==> src/rtl/param_seq_alu_pkg.sv <==
// Shared opcode constants and controller state encoding for the sequential ALU.
package param_seq_alu_pkg;

    typedef enum logic {
        ST_IDLE = 1'b0,
        ST_MUL  = 1'b1
    } state_t;

    localparam logic [2:0] OP_OR   = 3'b000;
    localparam logic [2:0] OP_NAND = 3'b001;
    localparam logic [2:0] OP_NOR  = 3'b010;
    localparam logic [2:0] OP_AND  = 3'b011;
    localparam logic [2:0] OP_ADD  = 3'b100;
    localparam logic [2:0] OP_SUB  = 3'b101;
    localparam logic [2:0] OP_MUL  = 3'b110;
    localparam logic [2:0] OP_ACC  = 3'b111;

endpackage

==> src/rtl/param_seq_alu_mul.sv <==
// Iterative shift-add multiplier: bit 0 of B is consumed at start, one more bit per busy cycle.
module param_seq_alu_mul #(
    parameter int W = 4
) (
    input  logic           clk,
    input  logic           rst,
    input  logic           start,
    input  logic [W-1:0]   a,
    input  logic [W-1:0]   b,
    output logic           done,
    output logic [2*W-1:0] product
);
    localparam int CW = $clog2(W) + 1;

    logic [2*W-1:0] mcand_r;
    logic [2*W-1:0] partial_r;
    logic [W-1:0]   mplier_r;
    logic [CW-1:0]  count_r;
    logic           busy_r;

    // The final iteration is folded into the output so the result is ready as done rises.
    always_comb begin
        product = partial_r + (mplier_r[0] ? mcand_r : {(2*W){1'b0}});
        done    = busy_r && (count_r == CW'(W - 1));
    end

    // Shift registers, partial sum and iteration count.
    always_ff @(posedge clk) begin
        if (rst) begin
            busy_r    <= 1'b0;
            mcand_r   <= {(2*W){1'b0}};
            partial_r <= {(2*W){1'b0}};
            mplier_r  <= {W{1'b0}};
            count_r   <= {CW{1'b0}};
        end else if (start) begin
            busy_r    <= 1'b1;
            partial_r <= b[0] ? {{W{1'b0}}, a} : {(2*W){1'b0}};
            mcand_r   <= {{(W-1){1'b0}}, a, 1'b0};
            mplier_r  <= b >> 1;
            count_r   <= CW'(1);
        end else if (busy_r) begin
            busy_r    <= !done;
            partial_r <= product;
            mcand_r   <= mcand_r << 1;
            mplier_r  <= mplier_r >> 1;
            count_r   <= count_r + CW'(1);
        end else begin
            busy_r    <= 1'b0;
        end
    end

endmodule

==> src/rtl/param_seq_alu.sv <==
// Sequential ALU: single-cycle logic/arith/accumulate ops plus a W-cycle shift-add multiply.
module param_seq_alu
    import param_seq_alu_pkg::*;
#(
    parameter int W = 4
) (
    input  logic           clk,
    input  logic           rst,
    input  logic           i_valid,
    input  logic [2:0]     i_op,
    input  logic [2*W-1:0] i_data,
    output logic           o_ready,
    output logic           o_valid,
    output logic [2*W-1:0] o_result,
    output logic           o_carry,
    output logic           o_zero
);
    state_t         state_r;
    logic           ready_r;
    logic           valid_r;
    logic [2*W-1:0] result_r;
    logic           carry_r;
    logic           zero_r;
    logic [2*W-1:0] acc_r;

    logic [W-1:0]   a_s;
    logic [W-1:0]   b_s;
    logic           accept_s;
    logic [2*W-1:0] alu_res_s;
    logic           alu_carry_s;
    logic [2*W-1:0] acc_next_s;
    logic [2*W:0]   wide_s;
    logic           mul_done_s;
    logic [2*W-1:0] mul_product_s;

    assign a_s      = i_data[2*W-1:W];
    assign b_s      = i_data[W-1:0];
    assign accept_s = i_valid && ready_r;

    assign o_ready  = ready_r;
    assign o_valid  = valid_r;
    assign o_result = result_r;
    assign o_carry  = carry_r;
    assign o_zero   = zero_r;

    // Single-cycle result for every opcode except MUL; acc only moves on ACC.
    always_comb begin
        alu_res_s   = {(2*W){1'b0}};
        alu_carry_s = 1'b0;
        acc_next_s  = acc_r;
        wide_s      = {(2*W+1){1'b0}};
        case (i_op)
            OP_OR:   alu_res_s = {{W{1'b0}}, a_s | b_s};
            OP_NAND: alu_res_s = {{W{1'b0}}, ~(a_s & b_s)};
            OP_NOR:  alu_res_s = {{W{1'b0}}, ~(a_s | b_s)};
            OP_AND:  alu_res_s = {{W{1'b0}}, a_s & b_s};
            OP_ADD: begin
                wide_s      = (2*W+1)'(a_s) + (2*W+1)'(b_s);
                alu_res_s   = wide_s[2*W-1:0];
                alu_carry_s = wide_s[W];
            end
            OP_SUB: begin
                alu_res_s   = {{W{1'b0}}, b_s} - {{W{1'b0}}, a_s};
                alu_carry_s = (b_s < a_s);
            end
            OP_ACC: begin
                wide_s      = {1'b0, acc_r} + (2*W+1)'(a_s) + (2*W+1)'(b_s);
                acc_next_s  = wide_s[2*W-1:0];
                alu_res_s   = wide_s[2*W-1:0];
                alu_carry_s = wide_s[2*W];
            end
            default: alu_res_s = {(2*W){1'b0}};
        endcase
    end

    param_seq_alu_mul #(.W(W)) u_mul (
        .clk     (clk),
        .rst     (rst),
        .start   (accept_s && (i_op == OP_MUL)),
        .a       (a_s),
        .b       (b_s),
        .done    (mul_done_s),
        .product (mul_product_s)
    );

    // Controller FSM with registered handshake and result outputs.
    always_ff @(posedge clk) begin
        if (rst) begin
            state_r  <= ST_IDLE;
            ready_r  <= 1'b1;
            valid_r  <= 1'b0;
            result_r <= {(2*W){1'b0}};
            carry_r  <= 1'b0;
            zero_r   <= 1'b1;
            acc_r    <= {(2*W){1'b0}};
        end else begin
            case (state_r)
                ST_IDLE: begin
                    if (accept_s && (i_op == OP_MUL)) begin
                        state_r <= ST_MUL;
                        ready_r <= 1'b0;
                        valid_r <= 1'b0;
                    end else if (accept_s) begin
                        valid_r  <= 1'b1;
                        result_r <= alu_res_s;
                        carry_r  <= alu_carry_s;
                        zero_r   <= (alu_res_s == {(2*W){1'b0}});
                        acc_r    <= acc_next_s;
                    end else begin
                        valid_r  <= 1'b0;
                    end
                end
                ST_MUL: begin
                    if (mul_done_s) begin
                        state_r  <= ST_IDLE;
                        ready_r  <= 1'b1;
                        valid_r  <= 1'b1;
                        result_r <= mul_product_s;
                        carry_r  <= 1'b0;
                        zero_r   <= (mul_product_s == {(2*W){1'b0}});
                    end else begin
                        valid_r  <= 1'b0;
                    end
                end
                default: begin
                    state_r <= ST_IDLE;
                    ready_r <= 1'b1;
                    valid_r <= 1'b0;
                end
            endcase
        end
    end

endmodule
==> config.mk <==
export PLATFORM = ihp-sg13g2
export DESIGN_NAME = param_seq_alu
export DESIGN_NICKNAME = d
export VERILOG_FILES = /design/src/rtl/param_seq_alu_pkg.sv /design/src/rtl/param_seq_alu_mul.sv /design/src/rtl/param_seq_alu.sv
export SDC_FILE = /design/constraint.sdc
export NUM_CORES = 1
export LEC_CHECK = 0
export ABC_AREA = 1
export BUFFER_PORTS_ARGS = -buffer_cell sg13g2_buf_2
export CAP_MARGIN = 20
export CORE_MARGIN = 24
export CORE_UTILIZATION = 45
export CTS_CLUSTER_DIAMETER = 120
export DETAILED_ROUTE_END_ITERATION = 10
export HOLD_SLACK_MARGIN = 0.15
export PLACE_DENSITY = 0.65
export SYNTH_ARGS = -nofsm -noshare
export SYNTH_HDL_FRONTEND = slang
export SYNTH_SLANG_ARGS = --single-unit
==> constraint.sdc <==
create_clock -name clk -period 1.88 [get_ports clk]
set_input_delay 0 -clock clk [delete_from_list [all_inputs] [get_ports clk]]
set_output_delay 0 -clock clk [all_outputs]
set_load 0.1 [all_outputs]
==> impl_metrics.yaml, run 1 <==
place:
  post-place-ws_ns: 0.258
  dp_hpwl_mm: 8.14
  dpl-instance-area_um2: 5850
  routabilityCongestion: 0.485
  numPortBuffers: 25
clock_tree:
  cts_tree: "done"
  cts_buffers: 9
  path_clk_slew_ns: 0.04
  htree_levels: 3
  clock_path_buffers: 2
  clock_latency_ns: 0.23
  cts_sinks: 43
  root_buffer: "buf_4"
timing:
  skew_ns: 0.00427
  timing.hold.ws_ns: 0.188
  finalHoldViolCount: 0
  worst_slack_ns: 0.183
  relSlewSlack_pct: 88.1
  min_period_ns: 1.70
  post-route-period-util_pct: 90.3
  finalSetupTns_ns: 0
  setup_violations: 0
  slew_viol_final: 0
  worstMarginPinSlew_ns: 0.298
  fmax_ghz: 0.589
  drv_fanout: 0
yosys:
  synth_flop_cell: "dfrbpq_1"
  synth_top_area_share_pct: 39.9
  yosys_register_bits: 43
  syn-cell-area_um2: 5280
  synth_cells: 421
  synth.area.top_cells: "dfrbpq_1 (40%), nand2_1 (13%), a21oi_1 (8.4%)"
  synth_cell_types: 26
  yosys.area.top_type: "dfrbpq_1"
  synth.yosys.warnings: 1
  synth.avg_cell_area_um2: 12.5
  yosysSeqAreaShare_pct: 39.9
cells_and_area:
  design_area_um2: 6250
  drive_gt1_share_pct: 10.4
  area_delta_synth_final_pct: 18.4
  final_common_cell: "nand2_1"
  layout_common_cells: "nand2_1 (95), inv_1 (55), a21oi_1 (49)"
  num_antenna_cells: 0
  post-route-util_pct: 54.7
  num-fill-cells: 705
  nets: 538
run:
  max_cap_violations: 0
global_routing:
  track_usage_pct: 5.98
  grt-ovfl-total: 0
  grt_max_degree: 9
  antenna_found_initial: 0
  grt_first_pass_wirelength_mm: 16.6
  grt_pass1_vias: 2830
critical_path:
  cp_cell_sequence: "dlygate4sd3_1, buf_2, xnor2_1, buf_1, o21ai_1, xnor2_1, nand2_2, nand2_2, nand2_2, nand2_2, nand3_1, nand2b_2, nand3_1, nand2_1, nand2_2, nand2_2, nand2_2"
  crit_arrival_ns: 1.82
  path_delay_family: "simple AND/OR/NAND/NOR gates"
  critPathSlowestCell: "dlygate4sd3_1"
  crit_buf_inv: 3
  path_common_cell: "nand2_2"
  critPathMaxFanout: 5
  timing_worst_setup_path_type: "primary input to flop"
  critical_path_required_ns: 2.00
  crit_path_start_kind: "primary input"
  crit_path_end_kind: "flop"
  max_stage_delay_ns: 0.37
route:
  first_pass_iters: 4
  initialDrtViolationCount: 209
  route.metal4.wl_um: 253
  vias: 2862
  dr_wl_metal3_mm: 4.04
  ant_nets: 0
  wirelength_metal2_mm: 5.89
  remaining_drc_errors: 0
  viasPerCell: 5.43
  finalWirelength_mm: 10.2
  drt-wirelength-per-cell_um: 19.3
floorplan:
  core_um2: 11400
  ios: 26
  die_h_um: 156
  n_tap_cell: 0
  die_w_um: 156
  start_util_pct: 46.2
  dieArea_um2: 24400
  rows: 28
power:
  irDropWorstVdd_v: 0.00535
  power.density_nw_per_um2: 320
  power_leakage_nw: 340
min_path:
  hold_class: "primary input to flop"
status:
  status: "complete, no violations"
report_power, final:
part | switching [mW] | internal (mW)
clock network | 0.210 | 0.184
registers | 0.0133 | 1.27
logic | 0.218 | 0.104
total | 0.441 | 1.56
tightest hold or removal path: stages:
cell and delay (ns):
buf_2 0.06, nand2_1 0.05, inv_1 0.04, nand3_1 0.08
inv_1 0.05, nand2_1 0.05, a21oi_1 0.05
flip-flops by register name, summed over array words and instances (netlist names), 3 cells and up:
register         flops
acc_r                8
o_result             8
u_mul.partial_r      8
u_mul.mcand_r        7
u_mul.count_r        3
u_mul.mplier_r       3
cell usage after synthesis (8+ instances only):
| cell | n |
|---|---|
| buf_1 | 8 |
| nand3_1 | 27 |
| dfrbpq_1 | 43 |
| a21oi_1 | 49 |
| a22oi_1 | 9 |
| nand2_1 | 97 |
| nand2_2 | 11 |
| o21ai_1 | 29 |
| nor2_1 | 39 |
| xor2_1 | 10 |
| nand2b_1 | 10 |
| inv_1 | 50 |
final timing paths:
kind / start / end / slack (ns) / depth (start not counted)
worst max-delay path: i_data[6] / o_zero / 0.18 / 17
worst min-delay path: i_valid / acc_r[6] / 0.19 / 7
worst max register to register: u_mul.mplier_r[0] / o_zero / 0.24 / 16
worst min register to register: u_mul.count_r[1] / u_mul.count_r[1] / 0.30 / 2
final cells by class:
cell class	count	area, µm²	area share (%)
repair buffers	59	564	9.03
multi-input cells	317	2830	45.3
tie cells	43	312	4.99
clock inverters	5	27.2	0.436
flip-flops and latches	43	2110	33.7
clock buffers	9	131	2.09
inverters	51	279	4.47
cell families after synthesis:
family | after synthesis | synth area share (%)
flops | 43 | 39.9
buf+inv | 60 | 6.57
simple gates | 207 | 31.9
xor+xnor | 17 | 4.68
other cells | 1 | 0.138
compound gates | 93 | 16.8
metal layers:
layer	vias to the layer above	track usage, %	part of all wire [%]
Metal1	1570	-	-
Metal2	1245	16.1	58
Metal3	47	8.65	40
Metal4	0	0	2.5
Metal5	-	0	0
what timing repair did:
item / in CTS / in global routing
setup endpoints to repair: 0 / 3
endpoints found under the hold margin: 25 / 0
hold buffers: 10 / 0
gates resized for setup: 0 / 3
setup buffers: 0 / 9
stage by stage:
stage               power (mW)  instances
floorplan                 1.52        463
global route              2.08        527
CTS                       2.00        518
finish                    2.00        527
global placement          1.59        494
detailed placement        1.60        494
Note: power is estimated with default switching activity, not from simulation.
==> run 2, diff against run 1 <==
==> constraint.sdc (replaced) <==
create_clock -name clk -period 1.8 [get_ports clk]
set_input_delay 0 -clock clk [delete_from_list [all_inputs] [get_ports clk]]
set_output_delay 0 -clock clk [all_outputs]
set_load 0.1 [all_outputs]
==> run 2 against run 1 <==
  * Die area did not move
  * Non-clock buffer count increased by 6
  * Cell count increased by 1.1%
  * Critical endpoint is now o_result[7]
==> impl_metrics.yaml, run 2 (same netlist as run 1, synthesis figures left out) <==
clock_tree:
  root_buffer: "buf_4"
  cts_buffers: 9
  cts_tree: "done"
  clock_path_buffers: 2
  clock_latency_ns: 0.23
  cts_sinks: 43
  path_clk_slew_ns: 0.05
  htree_levels: 3
critical_path:
  critical_path_required_ns: 1.91
  reg2reg_slack_ns: 0.20
  crit_arrival_ns: 1.76
  r2r_start: "u_mul.mplier_r[0]"
  critPathMaxFanout: 5
  crit_end: "o_result[7]"
  crit_path_start_kind: "primary input"
  cp-startpoint: "i_data[1]"
  r2r_end: "o_zero"
  reg2regPathDepth: 15
  timing_worst_setup_path_type: "primary input to flop"
  crit_path_end_kind: "flop"
route:
  initialDrtViolationCount: 264
  drt-wirelength-per-cell_um: 19.8
  ant_nets: 0
  remaining_drc_errors: 0
  finalWirelength_mm: 10.6
  first_pass_iters: 4
  vias: 2933
  viasPerCell: 5.50
floorplan:
  die_w_um: 156
  n_tap_cell: 0
  dieArea_um2: 24400
  ios: 26
  die_h_um: 156
  rows: 28
  start_util_pct: 46.2
  core_um2: 11400
global_routing:
  antenna_found_initial: 0
  grt_first_pass_wirelength_mm: 17.1
  grt_max_degree: 9
  track_usage_pct: 6.13
  grt-ovfl-total: 0
  grt_pass1_vias: 2844
power:
  seq_power_share_pct: 63.6
  power.density_nw_per_um2: 333
  clockPowerShare_pct: 20.0
  power_leakage_nw: 338
  netSwitchingFraction_pct: 22.4
  p_comb_share_pct: 16.4
  power.internal_mw: 1.63
  irDropWorstVdd_v: 0.00324
  p_switching_mw: 0.472
cells_and_area:
  area_delta_synth_final_pct: 19.6
  final_common_cell: "nand2_1"
  num-fill-cells: 702
  num_antenna_cells: 0
  nets: 544
  layout_common_cells: "nand2_1 (91), inv_1 (55), a21oi_1 (49)"
  drive_gt1_share_pct: 11.4
timing:
  post-route-period-util_pct: 91.8
  finalSetupTns_ns: 0
  relSlewSlack_pct: 86.1
  setup_violations: 0
  slew_viol_final: 0
  worstMarginPinSlew_ns: 0.347
  fmax_ghz: 0.605
  min_period_ns: 1.65
  finalHoldViolCount: 0
  skew_ns: 0.00696
  drv_fanout: 0
  worst_slack_ns: 0.147
place:
  post-place-ws_ns: 0.195
  dp_hpwl_mm: 8.26
  routabilityCongestion: 0.486
  numPortBuffers: 25
min_path:
  hold_class: "primary input to flop"
  hold_path.startpoint: "i_valid"
run:
  max_cap_violations: 0
status:
  status: "complete, no violations"
-- run 2: cell count changes in the layout (fill, tap and decap cells not counted), sizes merged --
cell / change
buf: +6
-- run 2: per-layer routing --
metal	vias to the layer above	GRT usage [%]	wire length [µm]
Metal1	1585	-	-
Metal2	1273	16.8	6000
Metal3	75	8.71	4120
Metal4	0	0	435
Metal5	-	0	0
-- run 2: critical path, cell delays in order --
cell           delay (ns)
dlygate4sd3_1        0.35
buf_2                0.10
inv_1                0.05
nand2_2              0.07
buf_1                0.08
nand3_1              0.08
nand2_2              0.07
nand2_2              0.06
o21ai_1              0.16
nand2_2              0.11
nand2_2              0.05
nand2_2              0.07
nand2_2              0.06
nand3_1              0.12
nand2b_2             0.06
nand3_1              0.10
nand2_1              0.06
nand2_2              0.06
a21oi_1              0.07
-- run 2: layout make-up --
cell class              count  area [µm²]  area share (%)
repair buffers             65         611            9.69
clock buffers               9         131            2.07
multi-input cells         317        2840            45.1
clock inverters             5        27.2           0.431
inverters                  51         279            4.43
tie cells                  43         312            4.95
flip-flops and latches     43        2110            33.4
-- run 2: repair_timing --
action                                 CTS  global route
hold buffers                            10             0
setup endpoints to repair                0             3
gates resized for setup                  0             8
setup buffers                            0            14
endpoints found under the hold margin   25             0
-- run 2: worst min-delay path by stage --
stage	end	slack [ns]	cells past startpoint
after floorplan	o_valid	0.07	1
final	acc_r[6]	0.20	7
after detailed placement	u_mul.partial_r[5]	0.18	2
after CTS	acc_r[6]	0.19	7
after global routing	acc_r[6]	0.22	7
after global placement	u_mul.partial_r[7]	0.19	2
-- run 2: through the flow --
step / area [µm²] / hold slack (ns) / utilization [%] / power [mW] / std cells
floorplan: 5580 / 0.0738 / - / 1.59 / 463
global placement: 5860 / 0.192 / 51.3 / 1.67 / 495
detailed placement: 5860 / 0.184 / 51.3 / 1.67 / 495
CTS: 6180 / 0.190 / 54.1 / 2.10 / 519
global route: 6310 / 0.215 / 55.2 / 2.20 / 533
finish: 6310 / 0.203 / 55.2 / 2.10 / 533
-- run 2: power by group through the flow --
stage	Clock [mW]	Combinational [mW]	Sequential (mW)
CTS	0.436	0.327	1.34
finish	0.420	0.345	1.34
global placement	0	0.310	1.36
floorplan	0	0.178	1.41
global route	0.476	0.384	1.34
detailed placement	0	0.313	1.36
==> run 3, diff against run 2 <==
==> constraint.sdc (replaced) <==
create_clock -name clk -period 1.8 [get_ports clk]
set_input_delay 0.27 -clock clk [delete_from_list [all_inputs] [get_ports clk]]
set_output_delay 0.27 -clock clk [all_outputs]
set_load 0.1 [all_outputs]
==> run 3 against run 2 <==
  * Fmax is 0.14% higher
  * Sequential power about the same
  * Worst hold slack improved by 0.018 ns
  * Critical path type is now flop to flop
==> impl_metrics.yaml, run 3 (same netlist as run 1, synthesis figures left out) <==
power:
  power.internal_mw: 1.61
  clockPowerShare_pct: 20.3
  p_switching_mw: 0.466
  netSwitchingFraction_pct: 22.4
  p_comb_share_pct: 15.3
  power.density_nw_per_um2: 342
  seq_power_share_pct: 64.4
  irDropWorstVdd_v: 0.00843
  power_leakage_nw: 343
critical_path:
  crit_path_end_kind: "flop"
  crit_path_start_kind: "flop"
  crit_end: "o_zero"
  r2r_start: "u_mul.mcand_r[1]"
  critPathMaxFanout: 4
  timing_worst_setup_path_type: "flop to flop"
  reg2regPathDepth: 15
  r2r_end: "o_zero"
  reg2reg_slack_ns: 0.15
  cp-startpoint: "u_mul.mcand_r[1]"
  crit_arrival_ns: 1.76
  critical_path_required_ns: 1.91
timing:
  setup_violations: 0
  rsz0062_at_grt: "false"
  finalSetupTns_ns: 0
  timing.hold.ws_ns: 0.221
  worstMarginPinSlew_ns: 0.342
  finalHoldViolCount: 0
  fmax_ghz: 0.606
  slew_viol_final: 0
  post-route-period-util_pct: 91.7
  skew_ns: 0.00755
  relSlewSlack_pct: 86.4
  drv_fanout: 0
  min_period_ns: 1.65
clock_tree:
  path_clk_slew_ns: 0.05
  cts_sinks: 43
  cts_tree: "done"
  root_buffer: "buf_4"
  htree_levels: 3
  clock_latency_ns: 0.23
  holdBufCountCts: 0
  cts_buffers: 9
  clock_path_buffers: 2
route:
  remaining_drc_errors: 0
  drt-wirelength-per-cell_um: 19.8
  vias: 2813
  highest_layer: "Metal4"
  finalWirelength_mm: 10.2
  ant_nets: 0
  viasPerCell: 5.44
  route.metal4.wl_um: 326
  wirelength_metal2_mm: 5.80
  dr_wl_metal3_mm: 4.10
  first_pass_iters: 4
  initialDrtViolationCount: 108
global_routing:
  grt_pass1_vias: 2848
  antenna_found_initial: 0
  grt_first_pass_wirelength_mm: 16.7
  grt-ovfl-total: 0
  grt_max_degree: 9
  track_usage_pct: 5.96
floorplan:
  core_um2: 11400
  start_util_pct: 46.2
  rows: 28
  n_tap_cell: 0
  dieArea_um2: 24400
  die_w_um: 156
  die_h_um: 156
  ios: 26
status:
  status: "complete, no violations"
cells_and_area:
  drive_gt1_share_pct: 10.4
  area_delta_synth_final_pct: 15.2
  num-fill-cells: 727
  num_antenna_cells: 0
  layout_common_cells: "nand2_1 (97), inv_1 (55), a21oi_1 (49)"
  nets: 528
  final_common_cell: "nand2_1"
  multi_input_area_um2: 2820
  seqCellArea_um2: 2110
min_path:
  hold_class: "primary input to flop"
  hold_path.startpoint: "rst"
place:
  routabilityCongestion: 0.485
  dp_hpwl_mm: 8.37
  numPortBuffers: 25
run:
  max_cap_violations: 0
-- run 3: per-layer routing --
| metal | global-route usage (%) | vias to the layer above |
|---|---|---|
| Metal5 | 0 | - |
| Metal4 | 0 | 0 |
| Metal3 | 8.77 | 49 |
| Metal2 | 15.9 | 1212 |
| Metal1 | - | 1552 |
-- run 3: how the worst min path moves through the flow --
stage	endpoint	slack, ns	cells past startpoint
final	u_mul.busy_r	0.22	2
after global routing	u_mul.partial_r[7]	0.21	2
after CTS	u_mul.busy_r	0.21	2
after detailed placement	u_mul.count_r[1]	0.29	2
after global placement	u_mul.count_r[1]	0.28	2
after floorplan	u_mul.count_r[1]	0.27	2
-- run 3: cell type report --
cell class | count | area share (%)
clock buffer | 9 | 2.15
clock inverter | 5 | 0.448
inverter | 51 | 4.60
multi-input combinational | 317 | 46.4
sequential | 43 | 34.7
tie | 43 | 5.13
timing repair buffer | 49 | 6.66
-- run 3: timing repair --
action	CTS	global route
setup buffers	0	2
hold endpoints to repair	0	0
endpoints found under the setup margin	0	1
resized for setup	0	2
-- run 3: power groups by stage --
stage,Combinational [mW],Sequential (mW),Clock [mW]
global route,0.354,1.34,0.481
CTS,0.318,1.34,0.439
global placement,0.315,1.36,0
detailed placement,0.317,1.36,0
finish,0.319,1.34,0.422
floorplan,0.178,1.41,0
-- run 3: critical path: stages, from the launching register on --
cell	delay [ns]
dfrbpq_1	0.23
nand3_1	0.16
o21ai_1	0.20
nand2_1	0.08
nand2_1	0.06
nand2_1	0.05
nand2_1	0.05
nand2_1	0.05
nand2_1	0.06
nand2_1	0.05
nand2_1	0.05
xor2_1	0.16
nand4_1	0.17
nand2_2	0.07
nand2_2	0.05
nand2_2	0.03
-- run 3: per-stage QoR --
| step | utilization [%] | cells | setup WS [ns] | power, mW | area [µm²] |
|---|---|---|---|---|---|
| after floorplan | - | 463 | 0.302 | 1.59 | 5580 |
| after global placement | 51.6 | 501 | 0.0604 | 1.67 | 5900 |
| after detailed placement | 51.6 | 501 | 0.00784 | 1.67 | 5900 |
| after CTS | 53.0 | 515 | 0.131 | 2.09 | 6060 |
| after global routing | 53.2 | 517 | 0.0257 | 2.17 | 6080 |
| final | 53.2 | 517 | 0.149 | 2.08 | 6080 |
